**src/rtl/cpu_pkg.sv**
```systemverilog
// rtl/cpu_pkg.sv - shared opcode, FP op and issue-controller state definitions
//
// Purpose : Constants shared by the 16-bit pipelined processor and the
//           floating-point issue controller.
// Contents: opcode constants (ADDF, MULTF, STOP), FP op encodings that drive
//           the FPU op select, the issue-controller state enum, and a helper
//           that maps an opcode to its FP op encoding.

package cpu_pkg;

    localparam logic [3:0] OPC_ADDF  = 4'b1000;
    localparam logic [3:0] OPC_MULTF = 4'b1001;
    localparam logic [3:0] OPC_STOP  = 4'b0111;

    localparam logic FP_OP_ADD  = 1'b0;
    localparam logic FP_OP_MULT = 1'b1;

    typedef enum logic [2:0] {
        ST_IDLE  = 3'd0,
        ST_ISSUE = 3'd1,
        ST_WAIT  = 3'd2,
        ST_WB    = 3'd3,
        ST_HALT  = 3'd4
    } fp_state_e;

    // MULTF differs from ADDF only in opcode bit 0, which is the FP op select.
    function automatic logic fp_op_of(input logic [3:0] opc);
        return (opc == OPC_MULTF) ? FP_OP_MULT : FP_OP_ADD;
    endfunction

endpackage

```
**src/rtl/fp_issue_ctrl_if.sv**
```systemverilog
// rtl/fp_issue_ctrl_if.sv - start/ready/done handshake between issue controller and FPU
//
// Purpose : Groups the FPU handshake signals.
// Signals : fpu_start  controller -> FPU  start request
//           fpu_op     controller -> FPU  0 = add, 1 = multiply
//           fpu_ready  FPU -> controller  start accepted this cycle
//           fpu_done   FPU -> controller  result valid, one-cycle pulse
//           fpu_result FPU -> controller  DATA_WIDTH result
// Modports: master (issue controller), slave (FPU).

interface fp_issue_ctrl_if #(
    parameter int DATA_WIDTH = 16
);
    logic                  fpu_start;
    logic                  fpu_op;
    logic                  fpu_ready;
    logic                  fpu_done;
    logic [DATA_WIDTH-1:0] fpu_result;

    modport master (
        output fpu_start,
        output fpu_op,
        input  fpu_ready,
        input  fpu_done,
        input  fpu_result
    );

    modport slave (
        input  fpu_start,
        input  fpu_op,
        output fpu_ready,
        output fpu_done,
        output fpu_result
    );
endinterface

```
**src/rtl/fp_watchdog.sv**
```systemverilog
// rtl/fp_watchdog.sv - load/count/expire cycle counter for the FPU wait timeout
//
// Purpose : Counts enabled cycles after a load; expire_o is high during the
//           TIMEOUT-th enabled cycle since the load.
// Ports   : clk, rst (sync, active-high)
//           load_i   clear the count to zero
//           en_i     count this cycle
//           expire_o TIMEOUT enabled cycles reached (combinational)

module fp_watchdog #(
    parameter int TIMEOUT = 64,
    localparam int CNT_W  = (TIMEOUT > 1) ? $clog2(TIMEOUT) : 1
) (
    input  logic clk,
    input  logic rst,
    input  logic load_i,
    input  logic en_i,
    output logic expire_o
);

    logic [CNT_W-1:0] cnt_q;
    logic [CNT_W-1:0] cnt_d;

    assign expire_o = en_i && (cnt_q == CNT_W'(TIMEOUT - 1));

    always_comb begin
        cnt_d = cnt_q;
        if (load_i) begin
            cnt_d = '0;
        end else if (en_i && !expire_o) begin
            cnt_d = cnt_q + 1'b1;
        end
    end

    always_ff @(posedge clk) begin
        if (rst) begin
            cnt_q <= '0;
        end else begin
            cnt_q <= cnt_d;
        end
    end

endmodule

```
**src/rtl/fp_issue_ctrl.sv**
```systemverilog
// rtl/fp_issue_ctrl.sv - multi-cycle issue controller for the shared floating-point unit
//
// Purpose : Detects ADDF/MULTF in EX, freezes the pipeline, starts the FPU via
//           start/ready, waits for done, writes the result back through a
//           dedicated registered port and releases the pipeline. Also latches
//           a permanent halt on STOP.
// Config  : FP_TIMEOUT_EN - when defined, a watchdog bounds the WAIT state to
//           TIMEOUT cycles; on expiry fp_err_o is set (sticky) and the
//           controller halts without writeback. Undefined: WAIT is unbounded
//           and fp_err_o is tied 0.
// Ports   : clk, rst            sync active-high reset
//           ex_valid_i, ex_floating_i, ex_op_i, ex_stop_i, ex_rd_i  EX stage info
//           fpu                 FPU handshake (fp_issue_ctrl_if.master)
//           stall_o             freeze PC, IF/ID, ID/EX
//           wb_en_o/wb_rd_o/wb_data_o  registered FP writeback
//           halted_o            processor halted
//           fp_err_o            sticky FPU timeout error

module fp_issue_ctrl
    import cpu_pkg::*;
#(
    parameter int DATA_WIDTH = 16,
    parameter int RD_WIDTH   = 4,
    parameter int TIMEOUT    = 64
) (
    input  logic                  clk,
    input  logic                  rst,
    input  logic                  ex_valid_i,
    input  logic                  ex_floating_i,
    input  logic                  ex_op_i,
    input  logic                  ex_stop_i,
    input  logic [RD_WIDTH-1:0]   ex_rd_i,
    fp_issue_ctrl_if.master       fpu,
    output logic                  stall_o,
    output logic                  wb_en_o,
    output logic [RD_WIDTH-1:0]   wb_rd_o,
    output logic [DATA_WIDTH-1:0] wb_data_o,
    output logic                  halted_o,
    output logic                  fp_err_o
);

    fp_state_e             state_q, state_d;
    logic                  op_q, op_d;
    logic [RD_WIDTH-1:0]   rd_q, rd_d;
    logic                  wb_en_q, wb_en_d;
    logic [RD_WIDTH-1:0]   wb_rd_q, wb_rd_d;
    logic [DATA_WIDTH-1:0] wb_data_q, wb_data_d;
    logic                  start;
    logic                  stall;

`ifdef FP_TIMEOUT_EN
    logic err_q, err_d;
    logic wd_load;
    logic wd_en;
    logic wd_expire;

    fp_watchdog #(
        .TIMEOUT (TIMEOUT)
    ) u_watchdog (
        .clk      (clk),
        .rst      (rst),
        .load_i   (wd_load),
        .en_i     (wd_en),
        .expire_o (wd_expire)
    );
`endif

    always_comb begin
        state_d   = state_q;
        op_d      = op_q;
        rd_d      = rd_q;
        wb_en_d   = 1'b0;
        wb_rd_d   = wb_rd_q;
        wb_data_d = wb_data_q;
        start     = 1'b0;
        stall     = 1'b0;
`ifdef FP_TIMEOUT_EN
        err_d     = err_q;
        wd_load   = 1'b0;
        wd_en     = 1'b0;
`endif
        unique case (state_q)
            ST_IDLE: begin
                // The detecting cycle itself must be frozen, so stall here is
                // combinational on the EX inputs. STOP wins over Floating.
                if (ex_valid_i && ex_stop_i) begin
                    stall   = 1'b1;
                    state_d = ST_HALT;
                end else if (ex_valid_i && ex_floating_i) begin
                    stall   = 1'b1;
                    op_d    = ex_op_i;
                    rd_d    = ex_rd_i;
                    state_d = ST_ISSUE;
                end
            end
            ST_ISSUE: begin
                // fpu_done is deliberately not looked at here.
                start = 1'b1;
                stall = 1'b1;
                if (fpu.fpu_ready) begin
                    state_d = ST_WAIT;
`ifdef FP_TIMEOUT_EN
                    wd_load = 1'b1;
`endif
                end
            end
            ST_WAIT: begin
                stall = 1'b1;
`ifdef FP_TIMEOUT_EN
                wd_en = 1'b1;
`endif
                if (fpu.fpu_done) begin
                    wb_en_d   = 1'b1;
                    wb_rd_d   = rd_q;
                    wb_data_d = fpu.fpu_result;
                    state_d   = ST_WB;
                end
`ifdef FP_TIMEOUT_EN
                else if (wd_expire) begin
                    err_d   = 1'b1;
                    state_d = ST_HALT;
                end
`endif
            end
            ST_WB: begin
                // The FP instruction leaves EX on this edge; going straight to
                // IDLE means the next EX instruction is the first one examined.
                state_d = ST_IDLE;
            end
            ST_HALT: begin
                stall = 1'b1;
            end
            default: begin
                state_d = ST_IDLE;
            end
        endcase
    end

    always_ff @(posedge clk) begin
        if (rst) begin
            state_q   <= ST_IDLE;
            op_q      <= FP_OP_ADD;
            rd_q      <= '0;
            wb_en_q   <= 1'b0;
            wb_rd_q   <= '0;
            wb_data_q <= '0;
`ifdef FP_TIMEOUT_EN
            err_q     <= 1'b0;
`endif
        end else begin
            state_q   <= state_d;
            op_q      <= op_d;
            rd_q      <= rd_d;
            wb_en_q   <= wb_en_d;
            wb_rd_q   <= wb_rd_d;
            wb_data_q <= wb_data_d;
`ifdef FP_TIMEOUT_EN
            err_q     <= err_d;
`endif
        end
    end

    assign fpu.fpu_start = start;
    assign fpu.fpu_op    = op_q;
    assign stall_o       = stall;
    assign wb_en_o       = wb_en_q;
    assign wb_rd_o       = wb_rd_q;
    assign wb_data_o     = wb_data_q;
    assign halted_o      = (state_q == ST_HALT);
`ifdef FP_TIMEOUT_EN
    assign fp_err_o      = err_q;
`else
    assign fp_err_o      = 1'b0;
`endif

endmodule

```
**src/flat_wrapper.sv**
```systemverilog
// flat-port wrapper written by rule: the top's interface ports become plain ports
module fp_issue_ctrl_flat import cpu_pkg::*;
#(
    parameter int DATA_WIDTH = 16,
    parameter int RD_WIDTH   = 4,
    parameter int TIMEOUT    = 64
)
  (clk, rst, ex_valid_i, ex_floating_i, ex_op_i, ex_stop_i, ex_rd_i, stall_o, wb_en_o, wb_rd_o, wb_data_o, halted_o, fp_err_o, fpu_fpu_start, fpu_fpu_op, fpu_fpu_ready, fpu_fpu_done, fpu_fpu_result);
  fp_issue_ctrl_if #(.DATA_WIDTH(DATA_WIDTH)) fpu_i ();
  input  logic clk;
  input  logic rst;
  input  logic ex_valid_i;
  input  logic ex_floating_i;
  input  logic ex_op_i;
  input  logic ex_stop_i;
  input  logic [RD_WIDTH-1:0] ex_rd_i;
  output logic stall_o;
  output logic wb_en_o;
  output logic [RD_WIDTH-1:0] wb_rd_o;
  output logic [DATA_WIDTH-1:0] wb_data_o;
  output logic halted_o;
  output logic fp_err_o;
  output wire logic [$bits(fpu_i.fpu_start)-1:0] fpu_fpu_start;
  output wire logic [$bits(fpu_i.fpu_op)-1:0] fpu_fpu_op;
  input wire logic [$bits(fpu_i.fpu_ready)-1:0] fpu_fpu_ready;
  input wire logic [$bits(fpu_i.fpu_done)-1:0] fpu_fpu_done;
  input wire logic [$bits(fpu_i.fpu_result)-1:0] fpu_fpu_result;
  assign fpu_fpu_start = fpu_i.fpu_start;
  assign fpu_fpu_op = fpu_i.fpu_op;
  assign fpu_i.fpu_ready = fpu_fpu_ready;
  assign fpu_i.fpu_done = fpu_fpu_done;
  assign fpu_i.fpu_result = fpu_fpu_result;
  fp_issue_ctrl #(.DATA_WIDTH(DATA_WIDTH), .RD_WIDTH(RD_WIDTH), .TIMEOUT(TIMEOUT)) u_core (.clk(clk), .rst(rst), .ex_valid_i(ex_valid_i), .ex_floating_i(ex_floating_i), .ex_op_i(ex_op_i), .ex_stop_i(ex_stop_i), .ex_rd_i(ex_rd_i), .fpu(fpu_i), .stall_o(stall_o), .wb_en_o(wb_en_o), .wb_rd_o(wb_rd_o), .wb_data_o(wb_data_o), .halted_o(halted_o), .fp_err_o(fp_err_o));
endmodule
```
**config.mk**
```make
export PLATFORM = asap7
export DESIGN_NAME = fp_issue_ctrl_flat
export DESIGN_NICKNAME = d
export VERILOG_FILES = /design/src/rtl/cpu_pkg.sv /design/src/rtl/fp_issue_ctrl_if.sv /design/src/rtl/fp_watchdog.sv /design/src/rtl/fp_issue_ctrl.sv /design/src/flat_wrapper.sv
export SDC_FILE = /design/constraint.sdc
export NUM_CORES = 1
export LEC_CHECK = 0
export BUFFER_PORTS_ARGS = -buffer_cell BUFx4_ASAP7_75t_R
export CORE_ASPECT_RATIO = 0.8
export CORE_MARGIN = 2
export CORE_UTILIZATION = 49
export CORNER = TC
export CTS_CLUSTER_DIAMETER = 50
export DETAILED_ROUTE_END_ITERATION = 16
export PLACE_DENSITY = 0.77
export SETUP_SLACK_MARGIN = 20.0
export SLEW_MARGIN = 20
export SYNTH_ARGS = -nofsm -noshare
export SYNTH_HDL_FRONTEND = slang
export SYNTH_SLANG_ARGS = --single-unit
```
**constraint.sdc**
```tcl
# times in ps, capacitances in fF
create_clock -name clk -period 260 [get_ports clk]
set_clock_uncertainty 5 [all_clocks]
set_input_delay 13 -clock clk [delete_from_list [all_inputs] [get_ports clk]]
set_output_delay 13 -clock clk [all_outputs]
set_load 10 [all_outputs]
```
==> results of run 1 <==
==> final cells by class <==
class / instances / share of cell area
well taps: 38 / 0.0422
flip-flops and latches: 29 / 0.323
inverters: 28 / 0.0499
clock buffers: 8 / 0.0305
multi-input cells: 75 / 0.290
repair buffers: 68 / 0.263
tie cells: 1 / 0.00166
==> per-layer routing <==
layer,global-route usage,vias up
M5,0.0269,0
M1,-,594
M2,0.102,738
M6,0,0
M3,0.0991,88
M4,0.0320,29
M7,0,-
==> power breakdown <==
part | total, mW | internal, mW | switching [mW]
Clock | 0.0963 | 0.0495 | 0.0468
Sequential | 0.147 | 0.143 | 0.00411
Combinational | 0.0957 | 0.0453 | 0.0504
==> state kept, by name, indices dropped and copies added (netlist names) <==
register and count:
u_core.wb_data_o 16, u_core.rd_q 4, u_core.wb_rd_o 4, u_core.state_q 3, u_core.fpu.fpu_op 1, u_core.wb_en_o 1
==> tightest hold or removal path: cells and delay by family <==
| kind | cells | cell delay, ps |
|---|---|---|
| buffers and inverters | 1 | 23 |
| AO/OA/AOI/OAI | 1 | 22 |
| AND/OR/NAND/NOR | 2 | 21 |
==> cells in the final DEF (no fill, tap or decap), drive strengths merged <==
master,instances
OR3,1
AND3,3
AND4,2
AO21,2
DFFHQN,29
BUF,76
NOR2,2
TIELO,1
MAJ,1
OA211,26
NAND3,1
AND2,1
NAND2,13
INV,28
OR2,15
OA21,4
OR4,4
==> through the flow <==
| stage | instances | util | area (sq um) | setup WS, ps | hold slack, ps |
|---|---|---|---|---|---|
| floorplan | 144 | - | 18.4 | 30.7 | 27.4 |
| global placement | 226 | 0.697 | 24.1 | 23.0 | 51.3 |
| detailed placement | 226 | 0.697 | 24.1 | 21.2 | 51.5 |
| CTS | 246 | 0.752 | 26.1 | 14.8 | 6.05 |
| global route | 247 | 0.759 | 26.3 | 14.6 | 5.96 |
| finish | 247 | 0.759 | 26.3 | 21.8 | 6.49 |
==> final timing paths <==
| path | to | slack, ps | cells past startpoint |
|---|---|---|---|
| min | u_core.state_q[2] | 6 | 4 |
| max | stall_o | 22 | 4 |
| min reg2reg | u_core.wb_data_o[3] | 70 | 2 |
| max reg2reg | u_core.wb_data_o[10] | 25 | 5 |
==> timing repair <==
| action | 4_1_cts | 5_1_grt |
|---|---|---|
| endpoints found under the setup margin | 17 | 13 |
| hold endpoints to repair | 6 | 0 |
| hold buffers | 6 | 0 |
| gates cloned | 1 | 0 |
| gates resized for setup | 3 | 6 |
| setup buffers | 5 | 1 |
| pin swaps | 1 | 0 |
==> logic make-up after synthesis <==
logic type      share of synthesized area
simple gates                        0.204
other cells                       0.00238
buf+inv                             0.130
compound gates                      0.197
flops                               0.460
fa+ha+maj                         0.00714
==> impl_metrics.csv, run 1 <==
group,metric,value,unit
outcome,status,"finished, final reports clean",
logic_synthesis,postSynthCellCount,144,
setup_path,cpPeakStageDelay,74,ps
floorplan,dieArea,103,sq um
global_routing,grt_max_degree,30,
logic_synthesis,async_flop_share,0,
placement,io_buffers,52,
setup_path,crit_type,"flop to primary output",
finish,register_area,8.49,sq um
logic_synthesis,syn_avg_cell_area,0.128,sq um
timing,report.final.slew_viol_count,0,
setup_path,path_cells,"BUFx6f, MAJx2, OA21x2, BUFx6f",
timing,hold_viol_final,0,
global_routing,gr-usage-all-layers,0.0528,
detailed_routing,route.m4.wl,51,um
floorplan,die_width,10.8,um
detailed_routing,viasPerCell,5.87,
setup_path,end_kind,"primary output",
logic_synthesis,syn_area,18.4,sq um
clock_network,clk_latency,49,ps
global_routing,grt_pass1_wl,705,um
logic_synthesis,yosysSeqAreaShare,0.460,
detailed_routing,drc,0,
clock_network,cts.htree.levels,2,
setup_path,reg2reg_from,"u_core.state_q[0]",
finish,n_fill_cell,189,
setup_path,crit_buf_inv,2,
finish,layout-drive-gt1-share,0.622,
timing,rsz0062_at_grt,"true",
setup_path,cp-start-kind,"flop",
timing,tightest_slew,155,ps
logic_synthesis,synth_most_common_cell,"DFFHQNx1",
setup_path,critPathLaunch,"u_core.state_q[0]",
detailed_routing,wl,442,um
power_and_ir_drop,total_power,0.339,mW
logic_synthesis,ys.warnings.count,1,
clock_network,cts_buffers,5,
finish,final_net_count,236,
finish,diodes,0,
detailed_routing,routedWlPerCell,1.79,um
logic_synthesis,synth_ff_type,"DFFHQNx1",
detailed_routing,top_layer,"M5",
floorplan,ios,54,
logic_synthesis,synth_commonest_cells,"29 x DFFHQNx1, 26 x OA211x2, 25 x INVx1, 15 x OR2x2, 13 x NAND2x1",
logic_synthesis,synth_area_leader_cell,"DFFHQNx1",
logic_synthesis,synth_seq_cells,29,
detailed_routing,dr_total_vias,1449,
clock_network,cts_tree,"done",
setup_path,crit_required,242,ps
floorplan,coreArea,34.6,sq um
timing,slew-limit-headroom,0.516,
setup_path,cp_slowest_cell,"DFFHQNx2",
floorplan,die_y,9.48,um
finish,multi_input_area,7.61,sq um
global_routing,gr-total-overflow,0,
logic_synthesis,synth.distinct_cells,24,
timing,fin_setup_tns,0,ps
power_and_ir_drop,p_leak,29.7,nW
logic_synthesis,synth_area_leaders,"DFFHQNx1 46%, OA211x2 16%, OR2x2 7.1%",
detailed_routing,drt_iter0_markers,9,
setup_path,critPathMaxFanout,4,
logic_synthesis,yosysTopAreaCellShare,0.460,
timing,period_needed,238,ps
timing,fmax,4.20,GHz
timing,finalSetupViolCount,0,
setup_path,crit_top_cell,"BUFx6f",
timing,fin_crit_sh,0.916,
placement,dp_hpwl,327,um
flow_run,maxCapViolCount,0,
min_path,hold_path.class,"input port to flop",
min_path,min-delay-start,"ex_stop_i",
setup_path,crit_family,"flip-flops",
clock_network,root_buffer,"BUFx2",
detailed_routing,ant_nets,0,
power_and_ir_drop,power.density,12900,nW/um^2
setup_path,cp.arrival,220,ps
floorplan,start_util,0.531,
detailed_routing,wl_m3,192,um
clock_network,ctsLongestPathBuffers,2,
global_routing,grt_pass1_vias,1464,
floorplan,num_rows,19,
detailed_routing,drt_pass1_iterations,2,
clock_network,cts.sinks,29,
finish,syn2layout_area_growth,43.0,%
clock_network,clk_pin_slew,29,ps
logic_synthesis,syn_nets,172,
placement,gp_congestion,0.504,
detailed_routing,drt-m2-wl,168,um
power_and_ir_drop,peakVddDrop,3.61,mV
(Power assumes the default switching activity.)
==> inputs of run 2 (changes only) <==
- REMOVE_ABC_BUFFERS: default -> 1
- SKIP_CTS_REPAIR_TIMING: default -> 1
==> run 2 against run 1 <==
- flip-flop and latch count unchanged
- count of clock-buffer cells in the layout is the same
- clock power is 3.6% higher
- non-clock buffer count down 1
- wire length fell by 3.8%
- critical endpoint unchanged
- cell count decreased by 0.40%
- utilization down 0.55 points
- largest power group unchanged
==> impl_metrics.csv, run 2 (same netlist as run 1, synthesis figures left out) <==
group,metric,value,unit
floorplan,die_width,10.8,um
setup_path,crit_required,242,ps
finish,layout_common_cells,"49 x BUFx4, 27 x DFFHQNx1, 26 x OA211x2",
flow_run,maxCapViolCount,0,
floorplan,die_y,9.48,um
floorplan,dieArea,103,sq um
finish,largest_reg_flops,16,
placement,dpl_cell_area,24.2,sq um
clock_network,ctsLongestPathBuffers,2,
detailed_routing,drc,0,
timing,hold_viol_final,0,
finish,mostFrequentLayoutCell,"BUFx4",
finish,design_area,26.1,sq um
timing,rsz0062_at_grt,"true",
finish,final_util,0.754,
detailed_routing,drt_pass1_iterations,2,
timing,report.final.slew_viol_count,0,
global_routing,grt_pass1_wl,636,um
global_routing,grt_pass1_vias,1337,
placement,gp_congestion,0.521,
timing,slew-limit-headroom,0.506,
setup_path,end_kind,"primary output",
setup_path,crit_type,"flop to primary output",
timing,period_needed,239,ps
finish,syn2layout_area_growth,42.0,%
finish,fin_cells,246,
timing,fin_setup_tns,0,ps
timing,fmax,4.18,GHz
min_path,hold_path.class,"input port to flop",
global_routing,grt_max_degree,30,
finish,final_net_count,235,
min_path,min-delay-start,"fpu_fpu_ready",
clock_network,clk_pin_slew,26,ps
detailed_routing,ant_nets,0,
detailed_routing,drt_iter0_markers,16,
global_routing,gr-total-overflow,0,
finish,diodes,0,
detailed_routing,wl_m3,184,um
detailed_routing,drt-m2-wl,157,um
floorplan,num_rows,19,
global_routing,gr-usage-all-layers,0.0482,
power_and_ir_drop,power.density,13000,nW/um^2
detailed_routing,route.m4.wl,33,um
power_and_ir_drop,peakVddDrop,3.46,mV
setup_path,reg2reg_from,"u_core.state_q[1]",
clock_network,cts_tree,"done",
clock_network,cts.sinks,29,
placement,dp_hpwl,322,um
power_and_ir_drop,total_power,0.339,mW
clock_network,cts.htree.levels,2,
timing,fin_crit_sh,0.920,
floorplan,ios,54,
power_and_ir_drop,p_leak,29.3,nW
timing,finalSetupViolCount,0,
clock_network,clk_latency,48,ps
detailed_routing,wl,425,um
setup_path,critPathMaxFanout,4,
floorplan,coreArea,34.6,sq um
setup_path,cp.arrival,221,ps
floorplan,start_util,0.531,
detailed_routing,dr_total_vias,1449,
placement,placed_cells,227,
finish,layout-drive-gt1-share,0.620,
clock_network,root_buffer,"BUFx2",
setup_path,critPathLaunch,"u_core.state_q[1]",
placement,io_buffers,52,
setup_path,cp-start-kind,"flop",
clock_network,cts_buffers,5,
outcome,status,"finished, final reports clean",
timing,tightest_slew,158,ps
detailed_routing,viasPerCell,5.89,
detailed_routing,routedWlPerCell,1.73,um
==> run 2: cell types whose count changed in the layout (fill, tap and decap cells not counted) <==
cell / before / now
BUFx10: 1 / 2
OR3x1: 0 / 1
BUFx2: 11 / 12
BUFx4f: 4 / 3
BUFx6f: 5 / 2
OR4x2: 1 / 2
OR3x2: 1 / 0
BUFx3: 6 / 7
OR4x1: 3 / 2
==> run 2: final timing paths <==
check	end	depth (start not counted)	slack, ps
min	u_core.state_q[0]	4	8
max reg2reg	u_core.wb_data_o[15]	4	24
min reg2reg	u_core.wb_data_o[7]	2	70
max	stall_o	4	21
==> run 2: routing by layer <==
layer	up-vias	track usage	share of wire
M4	45	0.0244	0.078
M3	85	0.0924	0.43
M5	0	0.0335	0.12
M1	592	-	-
M7	-	0	0
M6	0	0	0
M2	727	0.0877	0.37
==> run 2: power breakdown <==
part           internal, mW  switching [mW]
logic                0.0424          0.0491
registers             0.143         0.00441
clock network        0.0553          0.0446
==> run 2: stage by stage <==
step                      hold slack (ps)  worst slack [ps]
after global placement               51.2              21.9
after detailed placement             51.4              17.8
final                                8.11              20.8
after CTS                           -7.01             -3.47
after floorplan                      27.4              4.19
after global routing                 7.45              13.1
==> run 2: critical path: stages (launching register included) <==
cell	delay, ps
DFFHQNx2	74
BUFx6f	26
MAJx2	28
OA21x2	18
BUFx4f	26
==> run 2: cell type report <==
cell class | instances | area (sq um)
Clock buffer | 8 | 0.846
Tap cell | 38 | 1.11
Multi-Input combinational cell | 75 | 7.61
Inverter | 28 | 1.31
Sequential cell | 29 | 8.49
Tie cell | 1 | 0.0437
Fill cell | 174 | 8.53
Timing Repair Buffer | 67 | 6.69
